## src/rtl/uart_rx_param.sv

```systemverilog
`timescale 1ns/1ps
// Parametrised UART receiver with ready/valid holding, parity/framing errors and sticky overrun.
// Define RX_MAJORITY_VOTE_EN to take each bit as the 2-of-3 vote around mid-bit (+1 cycle latency).
//
// state  | meaning
// IDLE   | line idle; waits for rx low once rx has been seen high
// START  | timing to mid start bit; sample 1 rejects a glitch
// DATA   | one sample per bit period, LSB first
// PARITY | one sample, compared against the expected parity
// STOP   | one sample per stop bit; a 0 flags a framing error
module uart_rx_param #(
    parameter int CLKS_PER_BIT = 868,
    parameter int DATA_BITS    = 8,
    parameter int PARITY_MODE  = 0,
    parameter int STOP_BITS    = 1
) (
    input  logic                 clk,
    input  logic                 rst_n,
    input  logic                 input_serial,
    output logic                 out_valid,
    input  logic                 out_ready,
    output logic [DATA_BITS-1:0] output_byte,
    output logic                 parity_error,
    output logic                 framing_error,
    output logic                 overrun
);

    localparam int CNT_W = $clog2(CLKS_PER_BIT) + 1;
    localparam int BIT_W = $clog2(DATA_BITS) + 1;
    localparam int MID   = (CLKS_PER_BIT - 1) / 2;
`ifdef RX_MAJORITY_VOTE_EN
    localparam int VOTE_DLY = 1;
`else
    localparam int VOTE_DLY = 0;
`endif
    localparam logic [CNT_W-1:0] START_PT  = CNT_W'(MID + VOTE_DLY);
    localparam logic [CNT_W-1:0] BIT_PT    = CNT_W'(CLKS_PER_BIT - 1);
    localparam logic [BIT_W-1:0] LAST_DATA = BIT_W'(DATA_BITS - 1);
    localparam logic [BIT_W-1:0] LAST_STOP = BIT_W'(STOP_BITS - 1);
    localparam logic             ODD_PAR   = (PARITY_MODE == 1);

    typedef enum logic [2:0] {IDLE, START, DATA, PARITY, STOP} state_t;

    state_t               state, state_n;
    logic                 rx_meta, rx, samp, armed;
    logic [CNT_W-1:0]     clk_cnt, clk_cnt_n;
    logic [BIT_W-1:0]     bit_cnt, bit_cnt_n;
    logic [DATA_BITS-1:0] shift, shift_n;
    logic                 perr_f, perr_n, ferr_f, ferr_n, done, done_n;
    logic                 par_exp, hs, load, drop;

    always_ff @(posedge clk or negedge rst_n) begin
        if (!rst_n) begin
            rx_meta <= 1'b1;
            rx      <= 1'b1;
        end else begin
            rx_meta <= input_serial;
            rx      <= rx_meta;
        end
    end

`ifdef RX_MAJORITY_VOTE_EN
    // Decision is taken one cycle after mid so the three taps straddle it.
    logic rx_d1, rx_d2;
    always_ff @(posedge clk or negedge rst_n) begin
        if (!rst_n) begin
            rx_d1 <= 1'b1;
            rx_d2 <= 1'b1;
        end else begin
            rx_d1 <= rx;
            rx_d2 <= rx_d1;
        end
    end
    assign samp = (rx_d2 & rx_d1) | (rx_d2 & rx) | (rx_d1 & rx);
`else
    assign samp = rx;
`endif

    // A held-low line (break) must go high before another start is accepted.
    always_ff @(posedge clk or negedge rst_n) begin
        if (!rst_n)             armed <= 1'b0;
        else if (state != IDLE) armed <= 1'b0;
        else if (rx)            armed <= 1'b1;
    end

    assign par_exp = (^shift) ^ ODD_PAR;

    always_ff @(posedge clk or negedge rst_n) begin
        if (!rst_n) begin
            state   <= IDLE;
            clk_cnt <= '0;
            bit_cnt <= '0;
            shift   <= '0;
            perr_f  <= 1'b0;
            ferr_f  <= 1'b0;
            done    <= 1'b0;
        end else begin
            state   <= state_n;
            clk_cnt <= clk_cnt_n;
            bit_cnt <= bit_cnt_n;
            shift   <= shift_n;
            perr_f  <= perr_n;
            ferr_f  <= ferr_n;
            done    <= done_n;
        end
    end

    always_comb begin
        state_n   = state;
        clk_cnt_n = clk_cnt + CNT_W'(1);
        bit_cnt_n = bit_cnt;
        shift_n   = shift;
        perr_n    = perr_f;
        ferr_n    = ferr_f;
        done_n    = 1'b0;
        case (state)
            IDLE: begin
                clk_cnt_n = '0;
                bit_cnt_n = '0;
                if (!rx && armed) begin
                    state_n = START;
                    perr_n  = 1'b0;
                    ferr_n  = 1'b0;
                end
            end
            START: begin
                if (clk_cnt == START_PT) begin
                    clk_cnt_n = '0;
                    state_n   = samp ? IDLE : DATA;
                end
            end
            DATA: begin
                if (clk_cnt == BIT_PT) begin
                    clk_cnt_n = '0;
                    shift_n   = {samp, shift[DATA_BITS-1:1]};
                    if (bit_cnt == LAST_DATA) begin
                        bit_cnt_n = '0;
                        state_n   = (PARITY_MODE != 0) ? PARITY : STOP;
                    end else begin
                        bit_cnt_n = bit_cnt + BIT_W'(1);
                    end
                end
            end
            PARITY: begin
                if (clk_cnt == BIT_PT) begin
                    clk_cnt_n = '0;
                    perr_n    = (samp != par_exp);
                    state_n   = STOP;
                end
            end
            STOP: begin
                if (clk_cnt == BIT_PT) begin
                    clk_cnt_n = '0;
                    if (!samp) ferr_n = 1'b1;
                    if (bit_cnt == LAST_STOP) begin
                        bit_cnt_n = '0;
                        state_n   = IDLE;
                        done_n    = 1'b1;
                    end else begin
                        bit_cnt_n = bit_cnt + BIT_W'(1);
                    end
                end
            end
            default: state_n = IDLE;
        endcase
    end

    assign hs   = out_valid && out_ready;
    assign load = done && (!out_valid || out_ready);
    assign drop = done && out_valid && !out_ready;

    always_ff @(posedge clk or negedge rst_n) begin
        if (!rst_n) begin
            out_valid     <= 1'b0;
            output_byte   <= '0;
            parity_error  <= 1'b0;
            framing_error <= 1'b0;
            overrun       <= 1'b0;
        end else begin
            if (load) begin
                out_valid     <= 1'b1;
                output_byte   <= shift;
                parity_error  <= perr_f;
                framing_error <= ferr_f;
            end else if (hs) begin
                out_valid <= 1'b0;
            end
            if (drop)    overrun <= 1'b1;
            else if (hs) overrun <= 1'b0;
        end
    end

endmodule
```

## config.mk

```make
export PLATFORM = ihp-sg13g2
export DESIGN_NAME = uart_rx_param
export DESIGN_NICKNAME = d
export VERILOG_FILES = /design/src/rtl/uart_rx_param.sv
export SDC_FILE = /design/constraint.sdc
export NUM_CORES = 1
export LEC_CHECK = 0
export BUFFER_PORTS_ARGS = -buffer_cell sg13g2_buf_2
export CORE_AREA = 20 20 99 102
export CTS_CLUSTER_SIZE = 8
export DETAILED_ROUTE_END_ITERATION = 8
export DIE_AREA = 0 0 119 122
export PLACE_DENSITY = 0.84
export SETUP_SLACK_MARGIN = 0.4
export SLEW_MARGIN = 20
export SYNTH_ARGS = -nofsm -noshare
export SYNTH_HDL_FRONTEND = slang
export SYNTH_SLANG_ARGS = --single-unit
```

## constraint.sdc

```tcl
create_clock -name clk -period 3.56 [get_ports clk]
set_clock_uncertainty 0.15 [all_clocks]
set_input_delay 0.89 -clock clk [delete_from_list [all_inputs] [get_ports clk]]
set_output_delay 0.89 -clock clk [all_outputs]
set_load 0.02 [all_outputs]
```

== Yosys cells after proc, flatten, opt, wreduce, memory -nomap -nowiden ==
Cells that the tools add are included.
Operators by class
  $add $sub $neg: 2
  equal/unequal tests: 16
  muxes and demuxes: 31
  reductions and logical operators: 25
Operators by type and width (number)
  one-hot mux 11 bit (3 select lines): 1
  2-to-1 mux 11 bit: 2
  2-to-1 mux 3 bit: 7
  2-to-1 mux 4 bit: 4
  != test 2 bit, second input constant: 8
  one-hot mux 3 bit (5 select lines): 1
  2-to-1 mux 1 bit: 12
  one-hot mux 4 bit (3 select lines): 1
  adder 11 x 1 -> 11 bit, second input constant: 1
  == test 11 x 10 -> 1 bit, second input constant: 1
  == test 11 x 9 -> 1 bit, second input constant: 1
  nonzero test 2 bit: 5
  parity 8 bit: 1
  AND reduction 7 bit: 1
  == test 3 x 2 -> 1 bit, second input constant: 2
  AND reduction 3 bit: 2
  nonzero test 3 bit: 2
  logical AND 1 bit: 5
  adder 4 x 1 -> 4 bit, second input constant: 1
  == test 4 x 3 -> 1 bit, second input constant: 1
  logical NOT 4 bit: 1
  one-hot mux 1 bit (2 select lines): 2
  AND reduction 4 bit: 1
  == test 3 x 1 -> 1 bit, second input constant: 1
  other kinds (8): 10
Word-level totals
  output and inout bits: 12
  input port bits: 4
  register bits: 44
  word-level logic and storage cells: 89

== Longest topological paths before layout ==
Gate-level depths: netlist of run 1.
  depth after elaboration: 4
  depth in mapped cells: 7
  gate-level depth less buffers: 5

== Least setup slack after synthesis of run 1 ==
Ideal clock, no wire load.
  kind: input -> register
  from: input out_ready
  to: register framing_error
  stages on the path: 4
  library setup time: 0.122 ns
  arrival: 1.409 ns
  data required time: 3.288 ns
  slack: 1.878 ns
  buffers on the path: 1
  path through: nand2b_1 nand2_1 buf_1 mux2_1
Between the ends
  cells in the longest elaborated chain, start to end: 2
Ends and longest elaborated chain
  from (decl): RTL line 21  | input logic out_ready,
  logical OR 1 bit: RTL line 169  | assign load = done && (!out_valid || out_ready);
  logical AND 1 bit: RTL line 169
  to (signal assigned): RTL line 184  | framing_error <= ferr_f;
  to (decl): RTL line 24  | output logic framing_error,
Every way passes these cells.
A chain may end at the register's enable or synchronous reset.

==> results.md, run 1 <==
* CTS Buf Count at 9
* Clock tree sinks at 44
* Commonest non-fill, non-tap cell in the layout: dfrbpq_1
* Initial DRC Count at 107
* Relative slew slack at 0.840
* Period utilization at 0.498
* Die H at 122 µm
* R2R setup slack at 1.84 ns
* Sw frac at 0.168
* Routed wire length at 5670 µm
* Vias/cell at 6.62
* Total congestion overflow at 0
* Total Power at 0.989 mW
* Worst path cell trace: buf_2 -> buf_1 -> buf_1 -> buf_1
* Setup violators final at 0
* # IOs at 16
* Well Taps at 0
* Outcome: complete, no violations
* Clk network pwr share at 0.206
* Pin count of the biggest net entering global routing at 9
* Hold Path Depth at 0
* RSZ-0062 raised after global routing: no
* Psw at 0.166 mW
* Measured slew at the worst slew-check pin at 0.401 ns
* Max-Cap Viols at 0
* Worst vdd ir at 1370 µV
* Period minus WS final at 1.77 ns
* Syn. warnings at 1
* Number of global-route vias before repair at 1,474
* Setup bufs post-CTS at 0
* Most frequent cells in the layout: 44 x dfrbpq_1, 22 x nor2_1, 19 x mux2_1
* Leakage at 141 nW
* CTS max path bufs at 2
* Mapped Area at 3760 µm²
* Fin nets at 228
* Worst endpoint data arrival time at 1.67 ns
* Mean area per synthesized cell at 19.4 µm²
* Clock-pin slew on the worst setup and hold paths at 0.05 ns
* Netlist cell types at 25
* DRT Pass-1 Iters at 4
* GPL Wtd Cong at 0.475
* CP max stage cell: buf_1
* Most frequent CP cell: buf_1
* Worst path required time at 3.45 ns
* CTS tree: done
* Metal4 WL at 219 µm
* WL/cell at 25.1 µm
* Row count at 20
* Post-route cell area at 4070 µm²
* Vias at 1,497
* Hold Buf Count CTS at 0
* Area Overhead vs Synth at 8.16%
* Worst reg2reg path depth at 4
* Hold Startpoint: rx_meta$_DFF_PN1_
* Synth top area share at 0.573
* CP max FO at 8
* Hold EP: rx$_DFF_PN1_
* Post-DP HPWL at 4390 µm
* Critical Path Sink Type: asynchronous set/reset pin
* Top post-synthesis cells by area: dfrbpq_1 57%, mux2_1 9.2%, nor2_1 4.2%
* # port buffers at 15
* FMAX at 564 MHz
* Initial antenna violation count at 0
* Worst-Skew Late Latency at 0.22 ns
* Class of the worst hold path: reg2reg
* CTS resizes at 0
* Post-synthesis sequential area ratio at 0.573
* Gate Count Post-Synth at 194
* Cell Area, Placed at 3910 µm²
* Pwr Density at 243 nW/µm²
* CP startpoint kind: input port
* First-pass GRT wire length at 9240 µm
* CTS H-tree depth at 3
* DIE AREA at 14,500 µm²
* Comb power frac at 0.064
* CP peak stage delay at 0.25 ns
* DRC at 0
* Core Region at 5950 µm²
* Root Buffer: buf_4
* Initial Util at 0.632
* Final Max Slew Viols at 0
* Metal2 Wirelength at 3270 µm
* Critical path class: in2async
* Sequential power share at 0.730
* Fillcell total at 272
* DRT antenna net count at 0
* Die Width at 119 µm
* Final hold viol count at 0
* Setup TNS at 0 ns
* Yosys top cell by area: dfrbpq_1
* Internal at 0.822 mW
* R2r startpoint: clk_cnt[5]$_DFF_PN0_
* Routed wl Metal3 at 2140 µm
* # diodes at 0
* Fraction of layout cells with a size suffix above 1 at 0.115
* Post-Syn Nets at 198
* R2r endpoint: shift[1]$_DFFE_PN0P_
* GR Util All Layers at 0.0586
* Max-fanout violation count at 0
* Seq cells post-synth at 44
[flip-flops by register name, indices dropped and copies added (netlist names)]
name / flops
ferr_f: 1
out_valid: 1
state: 3
bit_cnt: 4
shift: 8
rx_meta: 1
rx: 1
armed: 1
overrun: 1
framing_error: 1
parity_error: 1
output_byte: 8
perr_f: 1
done: 1
clk_cnt: 11
[power groups by stage]
stage | Clock [mW] | Combinational, mW | Sequential [mW]
floorplan | 0 | 0.0455 | 0.724
global placement | 0 | 0.0594 | 0.728
detailed placement | 0 | 0.0623 | 0.730
CTS | 0.208 | 0.0629 | 0.721
global route | 0.226 | 0.0717 | 0.725
finish | 0.203 | 0.0634 | 0.722
[cell families (layout without fill, tap and decap cells)]
group           Yosys count  after routing  synth area share
mux                      19             19            0.0917
xor+xnor                 17             17            0.0656
simple gates             71             71             0.168
flops                    44             44             0.573
compound gates           29             29            0.0743
buf+inv                  14             46            0.0265
[worst max-delay path by stage]
stage                         startpoint  slack, ns  cells past startpoint                         end
finish                             rst_n       1.79                      4        shift[2]$_DFFE_PN0P_
detailed placement                 rst_n       1.56                      4  output_byte[7]$_DFFE_PN0P_
floorplan                      out_ready       1.88                      4   framing_error$_DFFE_PN0P_
CTS                                rst_n       1.79                      4        shift[0]$_DFFE_PN0P_
global placement                   rst_n       1.60                      4        shift[0]$_DFFE_PN0P_
global route        clk_cnt[5]$_DFF_PN0_       1.68                      4        shift[1]$_DFFE_PN0P_
[routing by layer]
layer / vias to the layer above / track usage / part of all wire
Metal5: - / 0 / 0.0072
Metal4: 6 / 0.00137 / 0.039
Metal3: 48 / 0.0782 / 0.38
Metal2: 674 / 0.169 / 0.58
Metal1: 769 / - / -
[final cells by class]
type	instances	area (µm²)	area share
Inverter	7	38.1	0.00937
Sequential cell	44	2160	0.530
Timing Repair Buffer	26	216	0.0531
Clock buffer	9	131	0.0321
Multi-Input combinational cell	136	1500	0.370
Clock inverter	4	21.8	0.00535
[cells in the mapped netlist, drive strengths merged]
cell	instances
or2	3
a221oi	1
buf	7
and2	5
and4	2
o21ai	9
dfrbpq	44
a21oi	16
or4	1
nand3	7
nor2b	2
nand2b	6
nor3	6
a21o	3
nand2	9
nor2	22
mux2	19
xnor2	10
nor4	3
inv	7
nand4	5
xor2	7
[metrics by stage]
step | utilization | hold slack [ns] | setup WS, ns | cells
final | 0.683 | 0.0517 | 1.79 | 226
after detailed placement | 0.658 | 0.0396 | 1.56 | 213
after floorplan | - | 0.0336 | 1.88 | 194
after global placement | 0.658 | 0.0382 | 1.60 | 213
after CTS | 0.683 | 0.0527 | 1.79 | 226
after global routing | 0.683 | 0.0559 | 1.68 | 226
[worst max-delay path: cells and delay by family]
kind                   cells  cell delay [ns]
buffers and inverters      4             0.78
No activity file was read; power rests on OpenSTA's default activity.
==> run 2, diff against run 1 <==
--- a/config.mk
+++ b/config.mk
@@ -6,11 +6,11 @@
 export NUM_CORES = 1
 export LEC_CHECK = 0
 export BUFFER_PORTS_ARGS = -buffer_cell sg13g2_buf_2
-export CORE_AREA = 20 20 99 102
+export CORE_AREA = 20 20 85 136
 export CTS_CLUSTER_SIZE = 8
 export DETAILED_ROUTE_END_ITERATION = 8
-export DIE_AREA = 0 0 119 122
-export PLACE_DENSITY = 0.84
+export DIE_AREA = 0 0 105 156
+export PLACE_DENSITY = 0.75
 export SETUP_SLACK_MARGIN = 0.4
 export SLEW_MARGIN = 20
 export SYNTH_ARGS = -nofsm -noshare
==> constraint.sdc (replaced) <==
create_clock -name clk -period 1.4 [get_ports clk]
set_clock_uncertainty 0.15 [all_clocks]
set_input_delay 0.35 -clock clk [delete_from_list [all_inputs] [get_ports clk]]
set_output_delay 0.35 -clock clk [all_outputs]
set_load 0.02 [all_outputs]
==> run 2 against run 1 <==
  * Setup slack got worse by 1.7 ns
  * Largest power group unchanged
  * Die area rose by 13%
  * Final cell count rose by 25%
  * Clock-buffer cell count rose by 3
==> results.md, run 2 (synthesized netlist as in run 1, its figures left out) <==
* CP bufs+invs at 1 (was 4)
* Clock-pin slew on the worst setup and hold paths at 0.05 ns (about the same)
* Worst path required time at 1.36 ns (was 3.45 ns)
* Psw at 0.506 mW (was 0.166 mW)
* Commonest non-fill, non-tap cell in the layout: buf_1 (was dfrbpq_1)
* Routed wire length at 6980 µm (was 5670 µm)
* Multi-input logic area at 1610 µm² (was 1500 µm²)
* Vias at 1,721 (was 1,497)
* Vias/cell at 6.10 (was 6.62)
* DRT antenna net count at 0 (unchanged)
* CP Launch Point: clk_cnt[1]$_DFF_PN0_ (was rst_n)
* Cell Area, Placed at 4080 µm² (was 3910 µm²)
* Top delay family on crit path: compound AO/OA/AOI/OAI gates (was buffers and inverters)
* DIE AREA at 16,400 µm² (was 14,500 µm²)
* Metal2 Wirelength at 4100 µm (was 3270 µm)
* Worst endpoint data arrival time at 1.30 ns (was 1.67 ns)
* CP max stage cell: dfrbpq_2 (was buf_1)
* Critical path class: reg2reg (was in2async)
* CP startpoint kind: flop (was input port)
* Post-Place Setup Slack at 0.0952 ns (was 1.56 ns)
* Die H at 156 µm (was 122 µm)
* # diodes at 0 (unchanged)
* Leakage at 178 nW (was 141 nW)
* Measured slew at the worst slew-check pin at 0.189 ns (was 0.401 ns)
* Setup TNS at 0 ns (unchanged)
* FMAX at 747 MHz
* Relative slew slack at 0.924 (was 0.840)
* Clk network pwr share at 0.199 (was 0.206)
* Post-route cell area at 4910 µm² (was 4070 µm²)
* R2R setup slack at 0.06 ns (was 1.84 ns)
* Regs by FF count: clk_cnt x11, output_byte x8, shift x8 (unchanged)
* Metal4 WL at 585 µm (was 219 µm)
* # port buffers at 15 (unchanged)
* Comb power frac at 0.131 (was 0.064)
* CTS tree: done (unchanged)
* Fin nets at 281 (was 228)
* Setup ws final at 0.0611 ns (was 1.79 ns)
* Total congestion overflow at 0 (unchanged)
* Fin util at 0.691 (was 0.683)
* DRT Pass-1 Iters at 4 (unchanged)
* Initial DRC Count at 165 (was 107)
* CTS Buf Count at 9 (unchanged)
* R2r endpoint: bit_cnt[3]$_DFFE_PN0P_ (was shift[1]$_DFFE_PN0P_)
* Worst path cell trace: and4_1 -> nand4_1 -> buf_4 -> o21ai_1 -> a21oi_2 -> a21o_1 (was buf_2 -> buf_1 -> buf_1 -> buf_1)
* Well Taps at 0 (unchanged)
* Non-Filler Instances at 282 (was 226)
* Initial Util at 0.529 (was 0.632)
* Number of global-route vias before repair at 1,586 (was 1,474)
* DRC at 0 (unchanged)
* Hold Slack at 0.0488 ns (was 0.0517 ns)
* Post-DP HPWL at 4460 µm (was 4390 µm)
* First-pass GRT wire length at 10,300 µm (was 9240 µm)
* DP Cell Count at 227 (was 213)
* CTS H-tree depth at 3 (unchanged)
* Sequential power share at 0.670 (was 0.730)
* Period minus WS final at 1.34 ns
* Total Power at 2.75 mW (was 0.989 mW)
* Max-Cap Viols at 0 (unchanged)
* GR Util All Layers at 0.0597 (was 0.0586)
* Pwr Density at 560 nW/µm² (was 243 nW/µm²)
* Clock tree sinks at 44 (unchanged)
* Worst-Skew Late Latency at 0.22 ns (about the same)
* Crit path to: bit_cnt[3]$_DFFE_PN0P_ (was shift[2]$_DFFE_PN0P_)
* Sw frac at 0.184 (was 0.168)
* Seq. cell area at 2200 µm² (was 2160 µm²)
* Routed wl Metal3 at 2280 µm (was 2140 µm)
* Final hold viol count at 0 (unchanged)
* R2r startpoint: clk_cnt[1]$_DFF_PN0_ (was clk_cnt[5]$_DFF_PN0_)
* Area Overhead vs Synth at 30.5% (was 8.16%)
* Fillcell total at 294 (was 272)
* Row count at 29 (was 20)
* Class of the worst hold path: reg2reg (unchanged)
* Max-fanout violation count at 0 (unchanged)
* Final Max Slew Viols at 0 (unchanged)
* Root Buffer: buf_4 (unchanged)
* Reg with most FFs: clk_cnt (unchanged)
* Pin count of the biggest net entering global routing at 9 (unchanged)
* Outcome: complete, no violations (unchanged)
* Worst reg2reg path depth at 6 (was 4)
* Period utilization at 0.956
* Die Width at 105 µm (was 119 µm)
* RSZ-0062 raised after global routing: yes (was no)
* Most frequent cells in the layout: 53 x buf_1, 22 x dfrbpq_1, 22 x dfrbpq_2 (was 44 x dfrbpq_1, 22 x nor2_1, 19 x mux2_1)
* CP peak stage delay at 0.20 ns (was 0.25 ns)
* Core Region at 7100 µm² (was 5950 µm²)
* Initial antenna violation count at 0 (unchanged)
* Internal at 2.24 mW (was 0.822 mW)
* Fraction of layout cells with a size suffix above 1 at 0.294 (was 0.115)
* CTS max path bufs at 2 (unchanged)
* Max reg flops at 11 (unchanged)
* Worst vdd ir at 5540 µV (was 1370 µV)
* Setup violators final at 0 (unchanged)
* GPL Wtd Cong at 0.464 (was 0.475)
* CP max FO at 8 (unchanged)
* Stages on worst setup path at 6 (was 4)
* Critical Path Sink Type: flop (was asynchronous set/reset pin)
* # IOs at 16 (unchanged)
* WL/cell at 24.8 µm (was 25.1 µm)
## run 2: changes by cell type in the layout (fill, tap and decap cells not counted), moves of 5 or more
cell / previous run / this run
buf_2: 15 / 10
a21oi_1: 16 / 9
dfrbpq_2: 0 / 22
a21oi_2: 0 / 7
dfrbpq_1: 44 / 22
buf_8: 0 / 17
buf_1: 11 / 53
## run 2: final cells by class
class                           count  share of cell area
Sequential cell                    44               0.447
Multi-Input combinational cell    136               0.329
Timing Repair Buffer               79               0.180
Clock buffer                       12              0.0311
Inverter                            7             0.00777
Clock inverter                      4             0.00444
## run 2: how the worst min path moves through the flow
stage                      start  slack, ns  cells past startpoint            to
6_report       rx_meta$_DFF_PN1_       0.05                      0  rx$_DFF_PN1_
5_1_grt        rx_meta$_DFF_PN1_       0.05                      0  rx$_DFF_PN1_
4_1_cts        rx_meta$_DFF_PN1_       0.05                      0  rx$_DFF_PN1_
3_5_place_dp   rx_meta$_DFF_PN1_       0.04                      0  rx$_DFF_PN1_
2_1_floorplan  rx_meta$_DFF_PN1_       0.03                      0  rx$_DFF_PN1_
3_3_place_gp   rx_meta$_DFF_PN1_       0.04                      0  rx$_DFF_PN1_
## run 2: power by group through the flow
stage          combinational (mW)  clock, mW  sequential (mW)
2_1_floorplan               0.122          0             1.85
3_3_place_gp                0.172          0             1.86
3_5_place_dp                0.175          0             1.87
4_1_cts                     0.290      0.562             1.83
5_1_grt                     0.392      0.601             1.84
6_report                    0.361      0.545             1.84
## run 2: layer usage
metal | vias to the layer above | global-route usage | share of wire
Metal2 | 754 | 0.188 | 0.59
Metal4 | 3 | 0.00180 | 0.084
Metal5 | - | 0 | 0.0033
Metal3 | 84 | 0.0657 | 0.33
Metal1 | 880 | - | -
## run 2: what timing repair did
| item | in CTS | in global routing |
|---|---|---|
| gates cloned | 0 | 0 |
| pin swaps | 22 | 11 |
| setup endpoints to repair | 39 | 47 |
| hold buffers | 0 | 0 |
| setup buffers | 26 | 13 |
| gates resized for setup | 46 | 13 |
